===== src/rtl/td4_pkg.sv =====
// rtl/td4_pkg.sv - shared widths, ROM FSM states and default boot image for the TD4 program ROM
package td4_pkg;

    localparam int TD4_AW    = 4;
    localparam int TD4_DW    = 8;
    localparam int TD4_DEPTH = 16;

    typedef enum logic [1:0] {
        IDLE = 2'd0,
        LOAD = 2'd1,
        RUN  = 2'd2
    } rom_state_t;

    // OUT 3 / OUT 12 / JMP 0: a blinking boot loop for bring-up
    localparam logic [TD4_DW-1:0] TD4_DEFAULT_PROG [TD4_DEPTH] = '{
        8'hB3, 8'hBC, 8'hF0, 8'h00,
        8'h00, 8'h00, 8'h00, 8'h00,
        8'h00, 8'h00, 8'h00, 8'h00,
        8'h00, 8'h00, 8'h00, 8'h00
    };

endpackage


===== src/rtl/td4_prog_mem.sv =====
// rtl/td4_prog_mem.sv - 16xDW flop array, one sync write port, combinational read (macro TD4_ROM_DEFAULT_PROG_EN)
module td4_prog_mem
    import td4_pkg::*;
#(
    parameter int AW    = TD4_AW,
    parameter int DW    = TD4_DW,
    parameter int DEPTH = 2**AW
) (
    input  logic          clk,
    input  logic          rst,
    input  logic          we,
    input  logic [AW-1:0] waddr,
    input  logic [DW-1:0] wdata,
    input  logic [AW-1:0] raddr,
    output logic [DW-1:0] rdata
);

    logic [DW-1:0] mem [DEPTH];

    always_ff @(posedge clk or negedge rst) begin
        if (!rst) begin
            for (int i = 0; i < DEPTH; i++) begin
`ifdef TD4_ROM_DEFAULT_PROG_EN
                mem[i] <= TD4_DEFAULT_PROG[i];
`else
                mem[i] <= '0;
`endif
            end
        end else if (we) begin
            mem[waddr] <= wdata;
        end
    end

    // A same-cycle write to raddr shows up only after the edge
    assign rdata = mem[raddr];

endmodule


===== src/rtl/td4_program_rom.sv =====
// rtl/td4_program_rom.sv - TD4 program memory with byte load port and CPU reset ownership (macro TD4_ROM_DEFAULT_PROG_EN)
module td4_program_rom
    import td4_pkg::*;
#(
    parameter int AW    = TD4_AW,
    parameter int DW    = TD4_DW,
    parameter int DEPTH = 2**AW
) (
    input  logic          clk,
    input  logic          rst,
    input  logic [AW-1:0] addr,
    output logic [DW-1:0] data,
    output logic          cpu_rst,
    input  logic          load_start,
    input  logic          load_valid,
    input  logic [DW-1:0] load_data,
    output logic          load_ready,
    output logic          load_done
);

`ifdef TD4_ROM_DEFAULT_PROG_EN
    localparam rom_state_t RESET_STATE = RUN;
`else
    localparam rom_state_t RESET_STATE = IDLE;
`endif

    rom_state_t    state;
    logic [AW-1:0] wr_ptr;
    logic          xfer;
    logic          last_xfer;

    // A restart request takes priority, so a byte offered with it is dropped
    assign xfer       = (state == LOAD) && load_valid && !load_start;
    assign last_xfer  = xfer && (wr_ptr == AW'(DEPTH - 1));
    assign load_ready = (state == LOAD);

    always_ff @(posedge clk or negedge rst) begin
        if (!rst) begin
            state     <= RESET_STATE;
            wr_ptr    <= '0;
            cpu_rst   <= 1'b0;
            load_done <= 1'b0;
        end else begin
            load_done <= last_xfer;
            cpu_rst   <= (state == RUN) && !load_start;
            if (load_start) begin
                state  <= LOAD;
                wr_ptr <= '0;
            end else if (xfer) begin
                wr_ptr <= wr_ptr + AW'(1);
                if (last_xfer) begin
                    state <= RUN;
                end
            end
        end
    end

    td4_prog_mem #(
        .AW    (AW),
        .DW    (DW),
        .DEPTH (DEPTH)
    ) u_mem (
        .clk   (clk),
        .rst   (rst),
        .we    (xfer),
        .waddr (wr_ptr),
        .wdata (load_data),
        .raddr (addr),
        .rdata (data)
    );

endmodule

===== config.mk =====
export PLATFORM = asap7
export DESIGN_NAME = td4_program_rom
export DESIGN_NICKNAME = d
export VERILOG_FILES = /design/src/rtl/td4_pkg.sv /design/src/rtl/td4_prog_mem.sv /design/src/rtl/td4_program_rom.sv
export SDC_FILE = /design/constraint.sdc
export NUM_CORES = 1
export LEC_CHECK = 0
export BUFFER_PORTS_ARGS = -buffer_cell BUFx2_ASAP7_75t_R
export CORE_ASPECT_RATIO = 1.5
export CORE_MARGIN = 1
export CORE_UTILIZATION = 42
export CORNER = WC
export CTS_CLUSTER_DIAMETER = 30
export CTS_CLUSTER_SIZE = 25
export DETAILED_ROUTE_END_ITERATION = 12
export PLACE_DENSITY = 0.68
export SYNTH_ARGS = -nofsm -noshare
export SYNTH_HDL_FRONTEND = slang
export SYNTH_SLANG_ARGS = --single-unit

===== constraint.sdc =====
# times in ps, capacitances in fF
create_clock -name clk -period 510 [get_ports clk]
set_input_delay 25.5 -clock clk [delete_from_list [all_inputs] [get_ports clk]]
set_output_delay 25.5 -clock clk [all_outputs]
set_load 0.5 [all_outputs]

==> impl_metrics.json, run 1 <==
{
  "remaining_drc_errors": 0,
  "boundaryPins": 27,
  "clockBufferDepth": 2,
  "finalSetupViolCount": 0,
  "cts_max_level": 4,
  "drive_above_1_share_pct": 28.5,
  "synth-seq-cells": 136,
  "antenna_left": 0,
  "critPathKind": "register to output port",
  "cp_data_required_time_ps": 485,
  "async_flop_share_pct": 100,
  "synth_top_area_cell": "DFFASRHQNx1",
  "min_period_ps": 460,
  "worst_pin_slew_ps": 157,
  "drtIter0Drc": 308,
  "skew_ps": 7.06,
  "worst_setup_path_end_kind": "output port",
  "status": "finished, final reports clean",
  "drv_slew": 0,
  "cts_num_sinks": 136,
  "areaGrowthSynthToFinish_pct": 13.6,
  "ctsRootBufferMaster": "BUFx4",
  "power_density_mw_per_mm2": 4520,
  "core_um2": 260,
  "synth_warnings": 1,
  "netlist_instances": 803,
  "synth.distinct_cells": 30,
  "hold_viol": 0,
  "die-area_um2": 332,
  "final_cell_mix": "INVx1 (139), DFFASRHQNx1 (136), TIEHIx1 (136)",
  "die_w_um": 15.2,
  "clk_pin_slew_ps": 22,
  "p_total_uw": 565,
  "ir_worst_vdd_uv": 1810,
  "row_count": 73,
  "start_util_pct": 42.3,
  "startpoint": "u_mem.mem[76]$_DFFE_PN0P_",
  "die_height_um": 21.8,
  "grt_pass1_vias": 7007,
  "grt_max_degree": 56,
  "gp_congestion": 0.563,
  "rsz0062_at_grt": "no",
  "r2r_start": "state[1]$_DFFE_PN0P_",
  "routedWlPerCell_um": 2.35,
  "clock_latency_ps": 126,
  "netlist_top_cells_area": "DFFASRHQNx1 (47%), OA211x2 (6.9%), NAND2x1 (6.1%), INVx1 (5.5%), OA21x2 (5.2%)",
  "period_share_pct": 90.2,
  "grt_overflow": 0,
  "path_max_fanout": 2,
  "port-buffer-count": 26,
  "grt_pass1_wl_um": 3970,
  "diodes": 0,
  "tns_ps": 0,
  "vias": 7971,
  "grt_use_total_pct": 9.80,
  "crit_arrival_ps": 435,
  "layout.nets": 981,
  "hold_path_class": "input pin to asynchronous set/reset pin",
  "place_hpwl_um": 1750,
  "mostFrequentLayoutCell": "INVx1",
  "crit_path_start_kind": "register",
  "fmax_mhz": 2170,
  "yosysTopAreaCellShare_pct": 46.9,
  "timing.slew.headroom_pct": 50.9,
  "via_per_inst": 7.10,
  "ys_seq_area_share_pct": 46.9,
  "cts_tree": "done",
  "cts_made_buffers": 17,
  "cap_violations": 0,
  "syn_area_um2": 110,
  "syn_avg_cell_area_um2": 0.137,
  "fillers": 1378,
  "power.leakage_nw": 1200,
  "ys.flop_type": "DFFASRHQNx1",
  "firstDrtPassIters": 4,
  "routed_wl_um": 2640
}
registers in the layout, indices dropped and copies added, names as in the netlist:
signal and cells:
state 2, cpu_rst 1, load_done 1, wr_ptr 4, u_mem.mem 128
cell usage after synthesis, types with 2 or more instances:
master / number
OA33x2: 16
AND3x1: 35
OA211x2: 65
NOR2x1: 5
BUFx3: 12
AO21x2: 12
OR4x1: 27
AND3x4: 2
OR2x2: 3
BUFx12f: 3
INVx1: 139
BUFx5: 10
NAND2x1: 77
XNOR2x2: 2
OA21x2: 56
AND4x1: 42
BUFx2: 31
OR3x1: 38
DFFASRHQNx1: 136
AND2x2: 16
BUFx4f: 2
BUFx6f: 5
AO21x1: 62
path summary, 6_finish.rpt:
kind	slack [ps]	depth (start not counted)	to
max	50	5	data[4]
min	14	5	u_mem.mem[121]$_DFFE_PN0P_
max reg2reg	70	5	u_mem.mem[105]$_DFFE_PN0P_
min reg2reg	102	2	u_mem.mem[51]$_DFFE_PN0P_
max in group asynchronous	443	5	state[0]$_DFFE_PN0P_
min in group clk	17	4	u_mem.mem[111]$_DFFE_PN0P_
routing by layer:
layer	wire length [um]	track usage (%)
M7	0	0
M6	0	0
M5	41	2.02
M4	275	2.42
M3	1500	22.3
M2	830	20.6
critical path, stage by stage (launching register included):
cell	delay [ps]
DFFASRHQNx1	93
NAND2x1	23
OA211x2	62
OA33x2	66
AND2x2	36
BUFx2	28
repair_timing:
| action | 4_1_cts | 5_1_grt |
|---|---|---|
| hold endpoints to repair | 127 | 0 |
| hold buffers | 16 | 0 |
| setup buffers | 0 | 0 |
| endpoints found under the setup margin | 0 | 0 |
cells by family (layout without fill, tap and decap cells):
| family | Yosys count | count (layout) | synth area share (%) |
|---|---|---|---|
| AND/OR/NAND/NOR | 249 | 249 | 21.2 |
| flip-flops | 136 | 136 | 46.9 |
| AO/OA/AOI/OAI | 211 | 211 | 20.3 |
| XOR/XNOR | 2 | 2 | 0.292 |
| other | 1 | 136 | 0.0398 |
| buffers and inverters | 204 | 243 | 11.3 |
metrics by stage:
stage | worst slack, ps | util, % | instances | instance area (um^2) | hold WS (ps)
global placement | 80.5 | 45.6 | 1076 | 118 | 66.6
global route | 34.0 | 48.1 | 1123 | 125 | 11.2
finish | 49.8 | 48.1 | 1123 | 125 | 14.0
CTS | 47.7 | 48.1 | 1123 | 125 | 14.5
detailed placement | 78.1 | 45.6 | 1076 | 118 | 67.6
floorplan | 123 | - | 938 | 116 | -2.75
layout make-up:
type                       instances  area (um^2)  share of cell area (%)
clock inverter                     5        0.365                   0.292
clock buffer                      26         4.93                    3.94
sequential                       136         51.6                    41.3
timing repair buffer              71         5.77                    4.62
tie                              136         5.95                    4.76
multi-input combinational        462         45.9                    36.7
tap                              146         4.26                    3.41
inverter                         141         6.21                    4.97
where the power goes:
group,switching [mW],total [mW],internal [mW]
combinational,0.0582,0.106,0.0469
clock,0.0953,0.253,0.157
sequential,0.0112,0.206,0.195
total,0.165,0.565,0.399
(Power assumes the default switching activity.)
==> inputs of run 2 (changes only) <==
Settings changed: MAX_ROUTING_LAYER from default to M5, REMOVE_ABC_BUFFERS from default to 1.
==> impl_metrics.json, run 2 (synthesis gave the netlist of run 1 again) <==
{
  "status": "complete, but fails checks",
  "violations": "negative hold slack",
  "cts_setup_buffers": 0,
  "grt_overflow": 0,
  "grt_max_degree": 56,
  "worst_setup_path_end_kind": "output port",
  "crit_arrival_ps": 432,
  "path_max_fanout": 2,
  "p_int_uw": 392,
  "drtIter0Drc": 289,
  "grt_use_total_pct": 12.4,
  "critPathKind": "register to output port",
  "m3_usage_pct": 20.7,
  "port-buffer-count": 26,
  "skew_ps": 7.66,
  "power.leakage_nw": 1210,
  "reg_top3": "u_mem.mem: 128 flops, wr_ptr: 4 flops, state: 2 flops",
  "p_total_uw": 563,
  "finalSetupViolCount": 0,
  "remaining_drc_errors": 0,
  "firstDrtPassIters": 6,
  "pwr-share-comb_pct": 18.7,
  "drive_above_1_share_pct": 28.2,
  "grt_pass1_vias": 6956,
  "start_util_pct": 42.3,
  "cp_data_required_time_ps": 485,
  "clock_latency_ps": 128,
  "core_um2": 260,
  "clockBufferDepth": 2,
  "mostFrequentLayoutCell": "INVx1",
  "timing.slew.headroom_pct": 44.4,
  "diodes": 0,
  "areaGrowthSynthToFinish_pct": 13.4,
  "grt_pass1_wl_um": 3870,
  "place_hpwl_um": 1710,
  "boundaryPins": 27,
  "switching_power_uw": 169,
  "worst_pin_slew_ps": 178,
  "layout.nets": 977,
  "hold_path_class": "input pin to asynchronous set/reset pin",
  "r2r_start": "state[1]$_DFFE_PN0P_",
  "rsz0062_at_grt": "no",
  "routed_wl_um": 2570,
  "hold_viol": 1,
  "timing.hold.ws_ps": -0.107,
  "min_period_ps": 457,
  "tns_ps": 0,
  "sw_frac_of_total_pct": 30.1,
  "finish.instance_area_um2": 125,
  "place_ws_ps": 70.3,
  "place_area_um2": 118,
  "top_register": "u_mem.mem",
  "vias": 7983,
  "worst-r2r-cell-count": 5,
  "die-area_um2": 332,
  "via_per_inst": 7.13,
  "die_height_um": 21.8,
  "worst_slack_ps": 52.9,
  "row_count": 73,
  "clk_pin_slew_ps": 23,
  "period_share_pct": 89.6,
  "gp_congestion": 0.648,
  "ctsRootBufferMaster": "BUFx4",
  "cts_max_level": 4,
  "postLayoutCoreUtil_pct": 48.0,
  "grt_use_m2_pct": 20.2,
  "r2r_end": "u_mem.mem[118]$_DFFE_PN0P_",
  "power_density_mw_per_mm2": 4510,
  "die_w_um": 15.2,
  "use_m4_pct": 1.86,
  "top_usage_layer": "M3",
  "final_cell_mix": "INVx1 (139), DFFASRHQNx1 (136), TIEHIx1 (136)",
  "drv_slew": 0,
  "reg2reg_setup_slack_ps": 63,
  "cts_made_buffers": 17,
  "power_frac_seq_pct": 36.6,
  "largest_reg_flops": 128,
  "cap_violations": 0,
  "cts_num_sinks": 136,
  "routedWlPerCell_um": 2.29,
  "antenna_left": 0,
  "cts_tree": "done",
  "clock_power_share_pct": 44.7,
  "ir_worst_vdd_uv": 1660,
  "fmax_mhz": 2190,
  "crit_path_start_kind": "register"
}
-- run 2: worst max path at each step --
stage,cells after the start,start,endpoint,slack [ps]
global route,5,u_mem.mem[15]$_DFFE_PN0P_,data[7],39
global placement,5,state[1]$_DFFE_PN0P_,u_mem.mem[115]$_DFFE_PN0P_,77
floorplan,4,state[1]$_DFFE_PN0P_,u_mem.mem[64]$_DFFE_PN0P_,25
finish,5,u_mem.mem[8]$_DFFE_PN0P_,data[0],53
detailed placement,5,state[1]$_DFFE_PN0P_,u_mem.mem[113]$_DFFE_PN0P_,70
CTS,5,u_mem.mem[15]$_DFFE_PN0P_,data[7],48
-- run 2: metrics by stage --
step	cells	hold slack (ps)
after CTS	1120	3.64
after detailed placement	1071	56.5
final	1120	-0.107
after floorplan	875	-2.75
after global placement	1071	55.4
after global routing	1120	2.51
-- run 2: cell type report --
type	count	area, um^2
clock inverter	9	0.700
clock buffer	23	4.56
tap	146	4.26
multi-input combinational	462	45.9
fill	1401	135
timing repair buffer	67	5.55
inverter	141	6.21
sequential	136	51.6
tie	136	5.95
-- run 2: repair_timing --
item | 4_1_cts | 5_1_grt
hold buffers | 17 | 0
setup endpoints to repair | 0 | 0
endpoints found under the hold margin | 122 | 0
-- run 2: worst max-delay path: stages, from the launching register on --
cell	delay (ps)
DFFASRHQNx1	93
NAND2x1	18
OA211x2	62
OA33x2	66
AND2x2	36
BUFx2	28
-- run 2: power by group through the flow --
stage          registers, mW  clock network (mW)  logic (mW)
3_5_place_dp           0.210                   0       0.103
4_1_cts                0.206               0.253       0.105
3_3_place_gp           0.209                   0       0.102
2_1_floorplan          0.208                   0      0.0715
5_1_grt                0.207               0.262       0.111
6_report               0.206               0.251       0.105
-- run 2: routing by layer --
layer | share of wire, % | wire length, um | vias up
M1 | - | - | 2943
M2 | 34 | 877 | 4497
M3 | 54 | 1380 | 497
M4 | 8.6 | 221 | 46
M5 | 3.4 | 87 | 0
M6 | 0 | 0 | 0
M7 | 0 | 0 | -
==> inputs of run 3 (changes only) <==
Settings changed: REMOVE_ABC_BUFFERS 1 to default.
==> impl_metrics.json, run 3 (synthesis gave the netlist of run 1 again) <==
{
  "grt_max_degree": 55,
  "die_height_um": 21.8,
  "mostFrequentLayoutCell": "INVx1",
  "port-buffer-count": 26,
  "clk_pin_slew_ps": 22,
  "cap_violations": 0,
  "power.leakage_nw": 1210,
  "cp.depth": 5,
  "grt_use_total_pct": 12.7,
  "largest_reg_flops": 128,
  "cts_setup_buffers": 0,
  "place_area_um2": 118,
  "cts_made_buffers": 17,
  "postLayoutCoreUtil_pct": 48.2,
  "core_um2": 260,
  "dp_cells": 1072,
  "cts_tree": "done",
  "r2r_start": "state[1]$_DFFE_PN0P_",
  "gp_congestion": 0.636,
  "finish.instance_area_um2": 125,
  "crit_slowest_cell": "DFFASRHQNx1",
  "crit_arrival_ps": 431,
  "layout.nets": 977,
  "tns_ps": 0,
  "clock_latency_ps": 124,
  "crit_path_start_kind": "register",
  "worst-r2r-cell-count": 5,
  "ctsHoldBuffers": 16,
  "final_cell_mix": "INVx1 (139), DFFASRHQNx1 (136), TIEHIx1 (136)",
  "areaGrowthSynthToFinish_pct": 13.9,
  "grt_overflow": 0,
  "cts_num_sinks": 136,
  "timing.slew.headroom_pct": 49.6,
  "finalSetupViolCount": 0,
  "startpoint": "u_mem.mem[73]$_DFFE_PN0P_",
  "hold_viol": 0,
  "remaining_drc_errors": 0,
  "worst_setup_path_end_kind": "output port",
  "grt_pass1_wl_um": 3970,
  "hold_path_class": "input pin to asynchronous set/reset pin",
  "crit_family": "compound AO/OA/AOI/OAI gates",
  "finalNonFillerCells": 1119,
  "cts_max_level": 4,
  "drv_slew": 0,
  "r2r_end": "u_mem.mem[100]$_DFFE_PN0P_",
  "firstDrtPassIters": 5,
  "clockBufferDepth": 2,
  "diodes": 0,
  "critPathBufInv": 1,
  "min_period_ps": 457,
  "die_w_um": 15.2,
  "power_density_mw_per_mm2": 4640,
  "antenna_left": 0,
  "start_util_pct": 42.3,
  "crit_chain": "NAND2x1, OA211x2, OA33x2, AND2x2, BUFx2",
  "drive_above_1_share_pct": 28.2,
  "drtIter0Drc": 287,
  "via_per_inst": 7.22,
  "path_max_fanout": 2,
  "reg_top3": "u_mem.mem: 128 flops, wr_ptr: 4 flops, state: 2 flops",
  "period_share_pct": 89.6,
  "routed_wl_um": 2650,
  "worst_pin_slew_ps": 161,
  "dr_wl_m3_um": 1490,
  "status": "finished, final reports clean",
  "reg2reg_setup_slack_ps": 56,
  "rsz0062_at_grt": "no",
  "row_count": 73,
  "ctsRootBufferMaster": "BUFx4",
  "skew_ps": 7.29,
  "m4_length_um": 227,
  "top_register": "u_mem.mem",
  "crit_end": "data[1]",
  "routedWlPerCell_um": 2.37,
  "fmax_mhz": 2190,
  "boundaryPins": 27,
  "place_hpwl_um": 1750,
  "wl_m2_um": 895,
  "die-area_um2": 332,
  "critPathKind": "register to output port",
  "critPathMaxStageDelay_ps": 91,
  "grt_pass1_vias": 6986,
  "vias": 8075,
  "ir_worst_vdd_uv": 2100,
  "cp_data_required_time_ps": 485
}
[run 3: cell count changes in the layout (fill, tap and decap cells not counted), sizes merged]
cell  before  now
INV      150  144
BUF       90   95
[run 3: worst min-delay path by stage]
stage	startpoint	to	cells past startpoint
6_report	rst	u_mem.mem[66]$_DFFE_PN0P_	5
5_1_grt	rst	u_mem.mem[66]$_DFFE_PN0P_	5
4_1_cts	load_data[0]	u_mem.mem[120]$_DFFE_PN0P_	4
3_5_place_dp	rst	u_mem.mem[76]$_DFFE_PN0P_	1
3_3_place_gp	rst	u_mem.mem[76]$_DFFE_PN0P_	1
2_1_floorplan	rst	cpu_rst$_DFF_PN0_	0
[run 3: routing by layer]
layer,share of wire [%],vias up,GRT usage [%]
M6,0,0,-
M4,8.6,32,1.96
M1,-,2942,-
M2,34,4538,21.0
M5,1.5,0,1.73
M3,56,563,22.1
M7,0,-,-
[run 3: tightest hold or removal path, delay by kind of cell]
| kind | cells | cell delay (ps) |
|---|---|---|
| buf+inv | 5 | 157 |
[run 3: report_power, final]
| group | internal [mW] | total [mW] | switching (mW) |
|---|---|---|---|
| clock | 0.174 | 0.269 | 0.0953 |
| sequential | 0.195 | 0.206 | 0.0114 |
| combinational | 0.0469 | 0.106 | 0.0583 |
[run 3: cell type report]
class                           count  area, um^2
Tap cell                          146        4.26
Clock inverter                      3       0.219
Multi-Input combinational cell    462        45.9
Timing Repair Buffer               67        5.63
Clock buffer                       28        5.47
Fill cell                        1367         135
Inverter                          141        6.21
Sequential cell                   136        51.6
Tie cell                          136        5.95
[run 3: stage by stage]
stage          hold WS, ps  total power, mW  worst slack, ps
2_1_floorplan        -2.75            0.292              123
3_3_place_gp          67.9            0.312             74.5
3_5_place_dp          65.6            0.313             67.7
4_1_cts               15.0            0.582             50.5
5_1_grt               14.7            0.597             38.1
6_report              13.3            0.581             53.1
